[src/rtl/stack_up_arbiter_pkg.sv]
// rtl/stack_up_arbiter_pkg.sv - shared encodings and default widths for the stack-bus upstream arbiter
package stack_up_arbiter_pkg;

  localparam int CNTL_W_DEF = 2;
  localparam int TYPE_W_DEF = 2;
  localparam int DATA_W_DEF = 32;
  localparam int OOB_W_DEF  = 8;

  typedef enum logic {
    ST_IDLE = 1'b0,
    ST_BUSY = 1'b1
  } arb_state_t;

  localparam logic [CNTL_W_DEF-1:0] CNTL_SOM = 2'd0;
  localparam logic [CNTL_W_DEF-1:0] CNTL_SOP = 2'd1;
  localparam logic [CNTL_W_DEF-1:0] CNTL_MOP = 2'd2;
  localparam logic [CNTL_W_DEF-1:0] CNTL_EOP = 2'd3;

  // A packet opens on SOP or single-beat SOM and closes on EOP or SOM.
  function automatic logic is_start(input logic [CNTL_W_DEF-1:0] c);
    return (c == CNTL_SOP) || (c == CNTL_SOM);
  endfunction

  function automatic logic is_end(input logic [CNTL_W_DEF-1:0] c);
    return (c == CNTL_EOP) || (c == CNTL_SOM);
  endfunction

endpackage

[src/rtl/stack_up_skid_fifo.sv]
// rtl/stack_up_skid_fifo.sv - small output FIFO with registered count; outputs read as zero when empty
module stack_up_skid_fifo #(
  parameter  int WIDTH = 8,
  parameter  int DEPTH = 2,
  localparam int PW    = (DEPTH > 1) ? $clog2(DEPTH) : 1,
  localparam int CW    = $clog2(DEPTH + 1)
) (
  input  logic             clk,
  input  logic             rst,
  input  logic             push,
  input  logic [WIDTH-1:0] push_data,
  input  logic             pop,
  output logic             valid,
  output logic [WIDTH-1:0] pop_data,
  output logic [CW-1:0]    count
);

  logic [WIDTH-1:0] mem [DEPTH];
  logic [PW-1:0]    wr_ptr;
  logic [PW-1:0]    rd_ptr;
  logic             do_push;
  logic             do_pop;

  function automatic logic [PW-1:0] ptr_next(input logic [PW-1:0] p);
    return (p == PW'(DEPTH - 1)) ? '0 : p + PW'(1);
  endfunction

  assign do_push  = push && (count < CW'(DEPTH));
  assign do_pop   = pop && (count != '0);
  assign valid    = (count != '0);
  assign pop_data = valid ? mem[rd_ptr] : '0;

  always_ff @(posedge clk or posedge rst) begin
    if (rst) begin
      wr_ptr <= '0;
      rd_ptr <= '0;
      count  <= '0;
    end else begin
      if (do_push) wr_ptr <= ptr_next(wr_ptr);
      if (do_pop)  rd_ptr <= ptr_next(rd_ptr);
      count <= count + CW'(do_push) - CW'(do_pop);
    end
  end

  always_ff @(posedge clk) begin
    if (do_push) mem[wr_ptr] <= push_data;
  end

endmodule

[src/rtl/stack_up_arbiter.sv]
// rtl/stack_up_arbiter.sv - packet-granular round-robin arbiter onto the stack-bus upstream port
module stack_up_arbiter
  import stack_up_arbiter_pkg::*;
#(
  parameter int NUM_REQ = 2,
  parameter int CNTL_W  = CNTL_W_DEF,
  parameter int TYPE_W  = TYPE_W_DEF,
  parameter int DATA_W  = DATA_W_DEF,
  parameter int OOB_W   = OOB_W_DEF,
  parameter int DEPTH   = 2
) (
  input  logic                      clk,
  input  logic                      reset_poweron,
  input  logic [NUM_REQ-1:0]        req__arb__valid,
  input  logic [NUM_REQ*CNTL_W-1:0] req__arb__cntl,
  output logic [NUM_REQ-1:0]        arb__req__ready,
  input  logic [NUM_REQ*TYPE_W-1:0] req__arb__type,
  input  logic [NUM_REQ*DATA_W-1:0] req__arb__data,
  input  logic [NUM_REQ*OOB_W-1:0]  req__arb__oob_data,
  output logic                      pe__stu__valid,
  output logic [CNTL_W-1:0]         pe__stu__cntl,
  input  logic                      stu__pe__ready,
  output logic [TYPE_W-1:0]         pe__stu__type,
  output logic [DATA_W-1:0]         pe__stu__data,
  output logic [OOB_W-1:0]          pe__stu__oob_data,
  output logic                      arb__cntl__busy,
  output logic [1:0]                arb__cntl__grant_id,
  output logic                      arb__cntl__proto_err
);

  localparam int BEAT_W = CNTL_W + TYPE_W + DATA_W + OOB_W;
  localparam int CW     = $clog2(DEPTH + 1);

  arb_state_t          state_q, next_state;
  logic [1:0]          grant_q, grant_d;
  logic [1:0]          rr_q, rr_d;
  logic                in_pkt_q, in_pkt_d;
  logic                err_q, err_d;
  logic                hit;
  logic [1:0]          hit_id;
  logic                sel_valid;
  logic [CNTL_W-1:0]   sel_cntl;
  logic [BEAT_W-1:0]   sel_beat;
  logic                push;
  logic                room;
  logic [CW-1:0]       fifo_count;
  logic [BEAT_W-1:0]   out_beat;

  always_ff @(posedge clk or posedge reset_poweron) begin
    if (reset_poweron) begin
      state_q  <= ST_IDLE;
      grant_q  <= '0;
      rr_q     <= '0;
      in_pkt_q <= 1'b0;
      err_q    <= 1'b0;
    end else begin
      state_q  <= next_state;
      grant_q  <= grant_d;
      rr_q     <= rr_d;
      in_pkt_q <= in_pkt_d;
      err_q    <= err_d;
    end
  end

  // Ready comes only from registered state and count, never from stu__pe__ready.
  assign room = (fifo_count < CW'(DEPTH));

  always_comb begin
    next_state      = state_q;
    grant_d         = grant_q;
    rr_d            = rr_q;
    in_pkt_d        = in_pkt_q;
    err_d           = err_q;
    hit             = 1'b0;
    hit_id          = '0;
    sel_valid       = 1'b0;
    sel_cntl        = '0;
    sel_beat        = '0;
    push            = 1'b0;
    arb__req__ready = '0;

    for (int i = 0; i < NUM_REQ; i++) begin
      if (grant_q == 2'(i)) begin
        sel_valid = req__arb__valid[i];
        sel_cntl  = req__arb__cntl[i*CNTL_W +: CNTL_W];
        sel_beat  = {req__arb__cntl[i*CNTL_W +: CNTL_W], req__arb__type[i*TYPE_W +: TYPE_W],
                     req__arb__data[i*DATA_W +: DATA_W], req__arb__oob_data[i*OOB_W +: OOB_W]};
      end
    end

    unique case (state_q)
      ST_IDLE: begin
        // Scan starts one past the last winner, so the finishing requester is checked last.
        for (int k = 0; k < NUM_REQ; k++) begin
          for (int i = 0; i < NUM_REQ; i++) begin
            if (!hit && ((int'(rr_q) + 1 + k) % NUM_REQ) == i &&
                req__arb__valid[i] && is_start(req__arb__cntl[i*CNTL_W +: CNTL_W])) begin
              hit    = 1'b1;
              hit_id = 2'(i);
            end
          end
        end
        for (int i = 0; i < NUM_REQ; i++) begin
          if (req__arb__valid[i] && !is_start(req__arb__cntl[i*CNTL_W +: CNTL_W])) err_d = 1'b1;
        end
        if (hit) begin
          grant_d    = hit_id;
          in_pkt_d   = 1'b0;
          next_state = ST_BUSY;
        end
      end
      ST_BUSY: begin
        for (int i = 0; i < NUM_REQ; i++) begin
          if (grant_q == 2'(i)) arb__req__ready[i] = room;
        end
        push = sel_valid && room;
        if (push) begin
          if (in_pkt_q && is_start(sel_cntl)) err_d = 1'b1;
          if (is_end(sel_cntl)) begin
            rr_d       = grant_q;
            in_pkt_d   = 1'b0;
            next_state = ST_IDLE;
          end else begin
            in_pkt_d = 1'b1;
          end
        end
      end
      default: next_state = ST_IDLE;
    endcase
  end

  stack_up_skid_fifo #(
    .WIDTH (BEAT_W),
    .DEPTH (DEPTH)
  ) u_fifo (
    .clk       (clk),
    .rst       (reset_poweron),
    .push      (push),
    .push_data (sel_beat),
    .pop       (stu__pe__ready),
    .valid     (pe__stu__valid),
    .pop_data  (out_beat),
    .count     (fifo_count)
  );

  assign {pe__stu__cntl, pe__stu__type, pe__stu__data, pe__stu__oob_data} = out_beat;

  assign arb__cntl__busy      = (state_q == ST_BUSY);
  assign arb__cntl__grant_id  = grant_q;
  assign arb__cntl__proto_err = err_q;

endmodule

[config.mk]
export PLATFORM = ihp-sg13g2
export DESIGN_NAME = stack_up_arbiter
export DESIGN_NICKNAME = d
export VERILOG_FILES = /design/src/rtl/stack_up_arbiter_pkg.sv /design/src/rtl/stack_up_skid_fifo.sv /design/src/rtl/stack_up_arbiter.sv
export SDC_FILE = /design/constraint.sdc
export NUM_CORES = 1
export LEC_CHECK = 0
export ABC_AREA = 1
export BUFFER_PORTS_ARGS = -buffer_cell sg13g2_buf_4
export CAP_MARGIN = 40
export CORE_UTILIZATION = 50
export DETAILED_ROUTE_END_ITERATION = 10
export GPL_ROUTABILITY_DRIVEN = 0
export PLACE_DENSITY = 0.8
export SYNTH_ARGS = -nofsm -noshare
export SYNTH_HDL_FRONTEND = slang
export SYNTH_SLANG_ARGS = --single-unit
[constraint.sdc]
create_clock -name clk -period 0.9 [get_ports clk]
set_input_delay 0.18 -clock clk [delete_from_list [all_inputs] [get_ports clk]]
set_output_delay 0.18 -clock clk [all_outputs]
set_load 0.005 [all_outputs]
## After elaboration in Yosys (flattened, before gate mapping)

Memories as Yosys holds them, arrays and structs flattened.
Cells that the tools add are included.

- Bits in registers: 10
- Input port bits: 93
- RAM bits: 88
- Memories kept: 1

Memories:

| name | words | bits a word | rd ports | clocked after memory_dff | write ports | line | RTL |
|---|---|---|---|---|---|---|---|
| u_fifo.mem | 2 | 44 | 1 | 0 | 1 | stack_up_skid_fifo.sv:18 | `logic [WIDTH-1:0] mem [DEPTH];` |

- Magnitude comparators: 1
- Add/sub/neg operators: 6
- Multiplexer cells: 38
- Bitwise gates (word level): 3
- Equal/unequal tests: 11
- Reduce and logical (&&, ||, !) cells: 37

Operators with widths:

| operator | count |
|---|---|
| 44-bit 2-to-1 mux | 3 |
| 32-bit logical NOT | 2 |
| 1-bit 2-to-1 mux | 27 |
| 1-bit logical AND | 17 |
| 2-bit 2-to-1 mux | 5 |
| 2-bit by 1-bit == test with 1-bit output (second input constant) | 4 |
| 2-bit logical NOT | 4 |
| 2-bit == test (second input constant) | 3 |
| 1-bit case mux with 2 select lines | 3 |
| 3-bit AND reduction | 2 |
| 1-bit logical NOT | 5 |
| 1-bit adder (second input constant) | 4 |
| 1-bit logical OR | 4 |
| 2-bit by 1-bit != test with 1-bit output (second input constant) | 2 |
| 2-bit AND reduction | 2 |
| 3-bit != test (second input constant) | 1 |
| 2-bit by 1-bit adder with 2-bit output | 1 |
| 1-bit AND (first input constant) | 2 |
| 2-bit < comparator (second input constant) | 1 |
| 2-bit != test (second input constant) | 1 |
| 2-bit nonzero test | 1 |
| 2-bit by 1-bit subtractor with 2-bit output | 1 |
| 1-bit NOT | 1 |

## Logic depth before layout (Yosys ltp)

Gate-level depths: netlist of the first run.

- Depth after elaboration: 27
- Gate-level depth with buffers: 10

## Cells and area by module

Synthesis of the first run repeated with hierarchy kept, for this count alone.

- Cell total of the unflattened synthesis: 606
- Area, all modules: 9404.0 sq um

Modules (own cells, without submodules):

| module | cells an instance | sequential area each (sq um) | times used | area each (sq um) |
|---|---|---|---|---|
| stack_up_skid_fifo | 500 | 4507.0 | 1 | 7809.2 |
| stack_up_arbiter | 106 | 244.9 | 1 | 1594.9 |

## Worst setup path after synthesis of the first run

No wires, ideal clock.

- Path kind: register to register
- Start: register state_q (netlist: arb__cntl__busy)
- End: memory u_fifo.mem[1][0] (netlist bit)
- Path slack: -41 ps
- Library setup time: 118 ps
- Buffers on the path: 3
- Arrival: 823 ps
- Stages on the path, launching flop included: 11
- Required time: 782 ps
- Cell sequence: dfrbpq_1 -> inv_4 -> nor2_2 -> nand3_1 -> nand2_1 -> buf_8 -> nand2_2 -> buf_8 -> buf_16 -> nand2_2 -> nand2_2

- Cells in the longest elaborated chain, start to end: 4

RTL lines:

| item | line | RTL |
|---|---|---|
| start: declaration | stack_up_arbiter.sv:34 | `arb_state_t state_q, next_state;` |
| start signal: assignment | stack_up_arbiter.sv:57 | `state_q <= next_state;` |
| 1-bit 2-to-1 mux | stack_up_arbiter.sv:91 | `unique case (state_q)` |
| 1-bit logical AND | stack_up_skid_fifo.sv:28 | `assign do_push = push && (count < CW'(DEPTH));` |
| 1-bit 2-to-1 mux | stack_up_skid_fifo.sv:46 | `if (do_push) mem[wr_ptr] <= push_data;` |
| 1-bit 2-to-1 mux (implied by the code) | stack_up_skid_fifo.sv:46 |  |
| end: declaration | stack_up_skid_fifo.sv:18 |  |

No other way between the ends.

## Worst setup path in the final report of the first run

- Start: register u_fifo.rd_ptr
- End: output pe__stu__type[1]

- Cells in the longest elaborated chain, start to end: 2

RTL lines:

| item | line | RTL |
|---|---|---|
| start: declaration | stack_up_skid_fifo.sv:20 | `logic [PW-1:0] rd_ptr;` |
| start signal: assignment | stack_up_skid_fifo.sv:40 | `if (do_pop) rd_ptr <= ptr_next(rd_ptr);` |
| memory 2 x 44 bit | -- |  |
| 44-bit 2-to-1 mux | stack_up_skid_fifo.sv:31 | `assign pop_data = valid ? mem[rd_ptr] : '0;` |
| end: declaration | stack_up_arbiter.sv:23 | `output logic [TYPE_W-1:0] pe__stu__type,` |

No other way between the ends.

==> results of run 1 <==
## what timing repair did
action	CTS	global route
hold endpoints to repair	0	0
hold buffers	0	0
setup buffers	22	7
resized for setup	97	53
pin swaps	18	15
setup endpoints to repair	143	144
## worst reg2reg max path, stage by stage, from the launching register on
cell	delay [ns]
dfrbpq_2	0.19
buf_2	0.09
nor2_2	0.07
nand3_1	0.11
nand2_2	0.08
buf_8	0.10
nand2_2	0.09
buf_4	0.11
buf_8	0.08
buf_2	0.08
nand2_2	0.04
nand2_2	0.05
## flip-flops by register name, indices dropped and copies added (netlist names)
signal	count
in_pkt_q	1
u_fifo.rd_ptr	1
rr_q	1
arb__cntl__busy	1
u_fifo.mem	88
arb__cntl__proto_err	1
u_fifo.count	2
u_fifo.wr_ptr	1
arb__cntl__grant_id	1
## metal layers
| layer | vias to the layer above | wire length (um) |
|---|---|---|
| Metal5 | - | 6 |
| Metal4 | 2 | 747 |
| Metal3 | 141 | 10100 |
| Metal2 | 2447 | 14900 |
| Metal1 | 2813 | - |
## report_power, final
group	switching, mW	total [mW]	internal, mW
Sequential	0.964	9.65	8.69
Clock	1.38	4.09	2.71
Combinational	6.19	14.4	8.19
Total	8.53	28.1	19.6
## layout make-up
type	instances	area (um2)	share of cell area (%)
tie	89	646	3.98
clock inverter	15	81.6	0.503
clock buffer	17	749	4.62
multi-input combinational	447	4860	29.9
inverter	57	337	2.08
sequential	97	4760	29.3
timing repair buffer	286	4800	29.6
## cells by family (layout without fill, tap and decap cells)
logic type | count (synthesis) | after routing | synth area share, %
buffers and inverters | 108 | 375 | 11.9
xor gates and xnor gates | 3 | 3 | 0.407
other | 2 | 89 | 0.136
AOI/OAI and AO/OA | 94 | 94 | 7.96
muxes | 42 | 42 | 7.12
DFF | 97 | 97 | 44.4
and+or+nand+nor | 308 | 308 | 28.0
## worst min-delay path by stage
stage,start,to,cells past startpoint
after floorplan,u_fifo.mem[1][10],u_fifo.mem[1][10],2
final,stu__pe__ready,u_fifo.rd_ptr,3
after global routing,stu__pe__ready,u_fifo.rd_ptr,3
after CTS,stu__pe__ready,u_fifo.rd_ptr,3
after global placement,u_fifo.mem[1][10],u_fifo.mem[1][10],2
after detailed placement,u_fifo.mem[1][27],u_fifo.mem[1][27],2
## metrics by stage
| step | instance area, um2 | total power, mW | util, % | instances |
|---|---|---|---|---|
| floorplan | 11300 | 16.0 | - | 741 |
| global placement | 14000 | 20.4 | 67.0 | 949 |
| detailed placement | 14000 | 20.7 | 67.0 | 949 |
| CTS | 15700 | 26.7 | 75.1 | 1003 |
| global route | 16200 | 29.5 | 77.5 | 1008 |
| finish | 16200 | 28.1 | 77.5 | 1008 |
## layout by cell type (no fill, tap or decap), drive strengths merged
master  count
inv        72
nor2b       1
tielo       1
mux2       42
nand3      93
buf       303
nand2b      1
xor2        1
xnor2       2
o21ai      48
nand2     206
tiehi      88
nor2        5
a21oi      46
nor3        2
dfrbpq     97
==> run metrics, run 1 <==
initial antenna violation count=0; leakage power=491 nW; Antenna Nets Post-Route=0; # H-tree levels=4; Final period util=135%; Hold Slack=0.128 ns; initial core utilization=51.1%; largest net degree at the start of global routing=17; ys flop type=dfrbpq_1; diodes inserted=0; Area contributors post-synth=dfrbpq_1, nand2_2, nand3_1, mux2_1, o21ai_1; most frequent cell after synthesis=nand2_2; row count=38; Yosys reg bits=97; Initial DRC Count=285; GR Util Metal2=26.6%; max incr delay on CP=0.23 ns; number of global-route vias before repair=5584; Critical Path AT=1.04 ns; # IOs=144; Max Root-Sink Buffers=2; core area=21000 um2; GRT Util Overall=10.0%; final hold viol count=0; clock sink count=97; Max-Cap Viols=0; Crit. Startpoint=u_fifo.rd_ptr; die height=181 um; area grow syn2layout=51.7%; Port Buffer Count=142; Buffers & Inverters on Critical Path=3; r2r endpoint=u_fifo.mem[1][31]; CTS tree=built; Crit. path cell count=5; RR Startpoint=u_fifo.count[1]; Worst setup SP type=flop; cell area after synthesis=10700 um2; grt peak-use layer=Metal2; Pwr per Cell Area=1730 nW/um2; Worst Reg-to-Reg Cells=11; DRC Markers=0; global route total overflow=0; Worst Path Required=0.72 ns; Yosys top cell area share=44.4%; Worst path slowest cell=dfrbpq_2; Post-Route Skew=0.0103 ns; mean number of vias per cell=5.36; GRT Metal4 Usage=0.123%; tap cells=0; wire per inst=25.6 um; RSZ-0062 raised after global routing=true; syn_area_per_cell=16.4 um2; cell mode on critical path=buf_8; Layout fillers=784; Worst Setup Slack, final=-0.317 ns; Die Footprint=32900 um2; CP endpoint kind=output port; share of the yosys chip area belonging to registers=44.4%; failing checks=max-fanout violations, negative setup slack; Detailed Routing Iterations Pass 1=4; worst-skew pair later-pin latency=0.30 ns; Distinct cells, synth=25; post-synthesis cell count=654; setup TNS=-34.76 ns; DP HPWL=18400 um; HP Class=in -> reg; Root Driver=buf_8; top cell type by total area after synthesis=dfrbpq_1; critical path class=reg -> out; fmax=822 MHz; Vias=5403; Final Max Slew Viols=0; Chip Width=181 um; Peak VDD IR=0.0217 V; Metal3 GRT Util=14.8%; status=finished with violations; Layout Nets=1088; CP max FO=8; Synth top cells by count=nand2_2, dfrbpq_1, nand3_1; Worst-Margin Slew=0.199 ns; Max-Slew Margin vs Limit=92.1%; final wirelength=25800 um; Setup-failing EPs final=142; CTS clk-pin slew, worst paths=0.03 ns; max-fanout violation count=1; number of buffers created by CTS=17; Synth Warn #=1; share of post-route cells with drive strength above 1=47.6%; Cell Chain, Critical Path=buf_8 > buf_8 > o21ai_1 > a21oi_2 > buf_4; post-place setup slack=-0.179 ns; FF-to-FF setup slack=-0.30 ns; min Tclk post-route=1.22 ns; Worst path top cell family by delay=buffers and inverters; global-route wire length before repair=38200 um; worst setup path endpoint=pe__stu__type[1]
No activity file was read; power rests on OpenSTA's default activity.
==> run 2, diff against run 1 <==
--- a/config.mk
+++ b/config.mk
@@ -8,10 +8,11 @@
 export ABC_AREA = 1
 export BUFFER_PORTS_ARGS = -buffer_cell sg13g2_buf_4
 export CAP_MARGIN = 40
-export CORE_UTILIZATION = 50
+export CORE_UTILIZATION = 60
 export DETAILED_ROUTE_END_ITERATION = 10
 export GPL_ROUTABILITY_DRIVEN = 0
-export PLACE_DENSITY = 0.8
+export PLACE_DENSITY = 0.9
+export SKIP_LAST_GASP = 1
 export SYNTH_ARGS = -nofsm -noshare
 export SYNTH_HDL_FRONTEND = slang
 export SYNTH_SLANG_ARGS = --single-unit
==> constraint.sdc (replaced) <==
create_clock -name clk -period 1.4 [get_ports clk]
set_input_delay 0.28 -clock clk [delete_from_list [all_inputs] [get_ports clk]]
set_output_delay 0.28 -clock clk [all_outputs]
set_load 0.005 [all_outputs]
==> run 2 against run 1 <==
  * Flip-flop and latch count did not move
  * Register-to-register slack improved by 0.35 ns
  * Clock power fell by 61%
  * Non-clock buffer count fell by 47
  * The run ends with max-fanout violations unresolved
  * Power fell by 48%
  * Global-route usage rose by 1.2 points
  * Critical endpoint is now pe__stu__data[12]
  * Clock-buffer cell count did not move
  * First-iteration DRC count rose by 21%
  * Utilization rose by 4.8 points
  * Highest routed layer unchanged
  * Sequential power fell by 36%
  * Design area fell by 13%
  * Via count fell by 0.72%
==> run metrics, run 2 (synthesis results as in run 1) <==
min Tclk post-route=1.38 ns; Peak VDD IR=0.0101 V; WL Metal4=1360 um; CP max FO=8; DRC Markers=0; Max-Slew Margin vs Limit=88.8%; CTS tree=built; RSZ-0062 raised after global routing=true; tap cells=0; Worst setup SP type=flop; Pint=9.74 mW; r2r endpoint=u_fifo.mem[0][31]; # IOs=144; worst-skew pair later-pin latency=0.33 ns; Antenna Nets Post-Route=0; Cell Chain, Critical Path=buf_8 > buf_4 > o21ai_1 > a21oi_1 > buf_4; most common cell after layout, fill and taps aside=nand2_2; FF-to-FF setup slack=0.05 ns; area grow syn2layout=31.2%; Sw Share=33.1%; DP HPWL=18000 um; top flop regs=u_fifo.mem x88, u_fifo.count x2; Final Max Slew Viols=0; Final period util=98.6%; GRT Util Overall=11.2%; Port Buffer Count=142; status=finished with violations; Max-Cap Viols=0; sw power=4.83 mW; initial antenna violation count=0; share of post-route cells with drive strength above 1=39.9%; mean number of vias per cell=5.58; Largest Register=u_fifo.mem; max incr delay on CP=0.25 ns; Die Footprint=28400 um2; global route total overflow=0; Root Driver=buf_4; failing checks=max-fanout violations; final instance area=14100 um2; CP endpoint kind=output port; number of global-route vias before repair=5397; fmax=725 MHz; Post-Route Skew=0.00370 ns; sequential share of power=42.4%; row count=34; die height=169 um; Max Root-Sink Buffers=2; Layout Nets=1041; max reg flops=88; HP Class=in -> async; number of buffers created by CTS=17; fin cells=961; leakage power=326 nW; RR Startpoint=u_fifo.count[1]; final wirelength=24000 um; largest net degree at the start of global routing=17; placed instance area=13200 um2; Clk pwr share=11.0%; Placed Cells=921; max-fanout violation count=1; Worst Path Required=1.12 ns; Chip Width=169 um; core area=17100 um2; wire length on Metal2=13500 um; Worst path slowest cell=dfrbpq_2; Setup-failing EPs final=0; critical path class=reg -> out; Hold Slack=0.155 ns; clock sink count=97; Detailed Routing Iterations Pass 1=5; Pwr per Cell Area=1040 nW/um2; Worst-Margin Slew=0.281 ns; Worst Reg-to-Reg Cells=8; global-route wire length before repair=36700 um; initial core utilization=62.7%; cell mode on critical path=buf_4; Critical Path AT=1.10 ns; Vias=5364; Logic pwr share=46.6%; most frequent cells in the layout=nand2_2, buf_4, nand3_1, dfrbpq_1, tiehi; Initial DRC Count=345; CTS clk-pin slew, worst paths=0.04 ns; diodes inserted=0; wire per inst=25.0 um; Metal3 wire length=9060 um; # H-tree levels=4; final hold viol count=0
==> run 2: cell count changes in the layout (fill, tap and decap cells not counted), sizes merged <==
cell	change
buf	-47
==> run 2: power by group through the flow <==
stage          Clock [mW]  Sequential, mW  Combinational, mW
2_1_floorplan           0            6.00               4.27
3_3_place_gp            0            6.12               5.88
3_5_place_dp            0            6.17               6.13
4_1_cts              1.63            6.15               6.33
5_1_grt              1.75            6.25               7.41
6_report             1.60            6.17               6.79
==> run 2: worst max-delay path by stage <==
stage	startpoint	to	slack, ns	cells past startpoint
floorplan	arb__cntl__busy	u_fifo.mem[1][0]	0.46	10
global placement	arb__cntl__grant_id[0]	u_fifo.mem[0][11]	0.18	5
detailed placement	req__arb__valid[0]	u_fifo.mem[0][13]	0.1	7
CTS	u_fifo.rd_ptr	pe__stu__data[30]	-0.01	4
global route	u_fifo.rd_ptr	pe__stu__data[4]	-0.08	5
finish	u_fifo.rd_ptr	pe__stu__data[12]	0.02	5
==> run 2: metrics by stage <==
stage                     total power [mW]  TNS [ns]  setup WS [ns]  util [%]
final                                 14.6         0         0.0200      82.2
after CTS                             14.1   -0.0490        -0.0143      80.7
after global placement                12.0         0          0.181      77.4
after global routing                  15.4     -1.33        -0.0755      82.2
after floorplan                       10.3         0          0.459         -
after detailed placement              12.3         0         0.0972      77.4
==> run 2: worst max-delay path, delay by kind of cell, from the launching register on <==
family,cells,cell delay (ns)
flops,1,0.25
compound gates,2,0.18
buf+inv,3,0.34
==> run 2: per-layer routing <==
metal	up-vias	share of wire (%)	GRT usage (%)
Metal2	2428	56	31.1
Metal5	-	0.19	0
Metal1	2718	-	-
Metal3	208	38	15.3
Metal4	10	5.7	0.352
==> run 2: repair_timing <==
| item | 4_1_cts | 5_1_grt |
|---|---|---|
| setup buffers | 3 | 5 |
| hold buffers | 0 | 0 |
| resized for setup | 23 | 39 |
| endpoints found under the setup margin | 46 | 89 |
| pin swaps | 0 | 5 |
==> run 2: cell type report <==
cell class,count,area [um2]
Timing Repair Buffer,239,3090
Clock buffer,17,392
Fill cell,607,3040
Inverter,57,332
Tie cell,89,646
Sequential cell,97,4760
Clock inverter,15,81.6
Multi-Input combinational cell,447,4750
==> run 3, diff against run 2 <==
==> constraint.sdc (replaced) <==
create_clock -name clk -period 1.79 [get_ports clk]
set_input_delay 0.358 -clock clk [delete_from_list [all_inputs] [get_ports clk]]
set_output_delay 0.358 -clock clk [all_outputs]
set_load 0.005 [all_outputs]
==> run 3 against run 2 <==
  * The flow still finishes with violations (max-fanout violations)
  * Critical path depth increased by 2
  * Power decreased by 26%
  * Non-clock buffer count is 17 lower
  * Critical endpoint is now pe__stu__data[27]
  * Highest routed layer unchanged
==> run metrics, run 3 (synthesis results as in run 1) <==
DRC Markers=0; global-route wire length before repair=35800 um; most common cell after layout, fill and taps aside=nand2_2; initial antenna violation count=0; CTS tree=built; share of post-route cells with drive strength above 1=36.1%; Port Buffer Count=142; # IOs=144; number of global-route vias before repair=5288; Max Root-Sink Buffers=2; Max-Cap Viols=0; Worst setup SP type=flop; Max-Slew Margin vs Limit=89.3%; Peak VDD IR=0.0103 V; Worst-Margin Slew=0.268 ns; Final Max Slew Viols=0; max reg flops=88; CP endpoint kind=output port; Initial DRC Count=308; final hold viol count=0; critical path class=reg -> out; Detailed Routing Iterations Pass 1=4; diodes inserted=0; Antenna Nets Post-Route=0; core area=17100 um2; Vias=5049; Chip Width=169 um; tap cells=0; final core utilization=79.3%; total power=10.7 mW; CP max FO=8; GRT Util Overall=11.0%; Setup-failing EPs final=0; Post-CTS Repair Setup Buffers=0; status=finished with violations; failing checks=max-fanout violations; fmax=608 MHz; Post-Route Skew=0.00392 ns; Final period util=92.0%; global route total overflow=0; fin cells=944; mean number of vias per cell=5.35; Worst Path Required=1.43 ns; CTS clk-pin slew, worst paths=0.03 ns; Hold Slack=0.254 ns; Pwr per Cell Area=792 nW/um2; Critical Path AT=1.29 ns; area grow syn2layout=26.6%; die height=169 um; # H-tree levels=4; Largest Register=u_fifo.mem; Die Footprint=28400 um2; DP HPWL=18200 um; most frequent cells in the layout=nand2_2, buf_4, dfrbpq_1, nand3_1, tiehi; number of buffers created by CTS=17; clock sink count=97; initial core utilization=62.7%; worst-skew pair later-pin latency=0.33 ns; Layout Nets=1024; HP Class=in -> reg; top flop regs=u_fifo.mem x88, u_fifo.count x2; Placed Cells=912; setup TNS=0 ns; max-fanout violation count=1; row count=34; final wirelength=22300 um; RSZ-0062 raised after global routing=false; Root Driver=buf_4; leakage power=344 nW; wire per inst=23.7 um; largest net degree at the start of global routing=17; min Tclk post-route=1.65 ns
run 3: path summary, 6_finish.rpt:
path | end | slack (ns) | from | depth (start not counted)
setup / recovery | pe__stu__data[27] | 0.14 | u_fifo.count[1] | 7
hold / removal | u_fifo.rd_ptr | 0.25 | stu__pe__ready | 3
setup reg to reg | u_fifo.mem[0][1] | 0.38 | arb__cntl__grant_id[0] | 8
hold reg to reg | u_fifo.mem[1][12] | 0.29 | u_fifo.mem[1][12] | 2
max in group asynchronous | arb__cntl__grant_id[0] | 1.25 | reset_poweron | 3
min in group asynchronous | u_fifo.wr_ptr | 0.31 | reset_poweron | 2
run 3: final cells by class:
class | instances | area [um2]
clock buffers | 17 | 392
clock inverters | 15 | 81.6
fillers | 656 | 3530
inverters | 57 | 332
multi-input cells | 447 | 4660
flip-flops and latches | 97 | 4760
tie cells | 89 | 646
repair buffers | 222 | 2690
run 3: repair_timing:
action                     4_1_cts  5_1_grt
hold buffers                     0        0
setup endpoints to repair       17       17
resized for setup                2        4
run 3: worst max-delay path: stages, from the launching register on:
cell and delay, ns:
dfrbpq_2 0.21, nor2_1 0.06, inv_2 0.09, buf_4 0.15, buf_2 0.13, o21ai_1 0.08
a21oi_1 0.11, buf_4 0.12
run 3: metal layers:
layer | vias to the layer above | GRT usage [%] | routed length (um)
Metal5 | - | 0 | 99
Metal2 | 2225 | 30.5 | 12900
Metal1 | 2681 | - | -
Metal3 | 137 | 15.1 | 8610
Metal4 | 6 | 0.144 | 768
run 3: power breakdown:
part	switching [mW]	internal [mW]	total (mW)
registers	0.473	4.35	4.83
logic	2.49	2.16	4.65
clock network	0.564	0.700	1.26
total	3.52	7.22	10.7
run 3: metrics by stage:
step | setup WS [ns] | cell area (um2)
detailed placement | 0.299 | 13100
finish | 0.144 | 13600
global route | 0.0113 | 13600
floorplan | 0.778 | 11300
global placement | 0.342 | 13100
CTS | 0.0130 | 13500
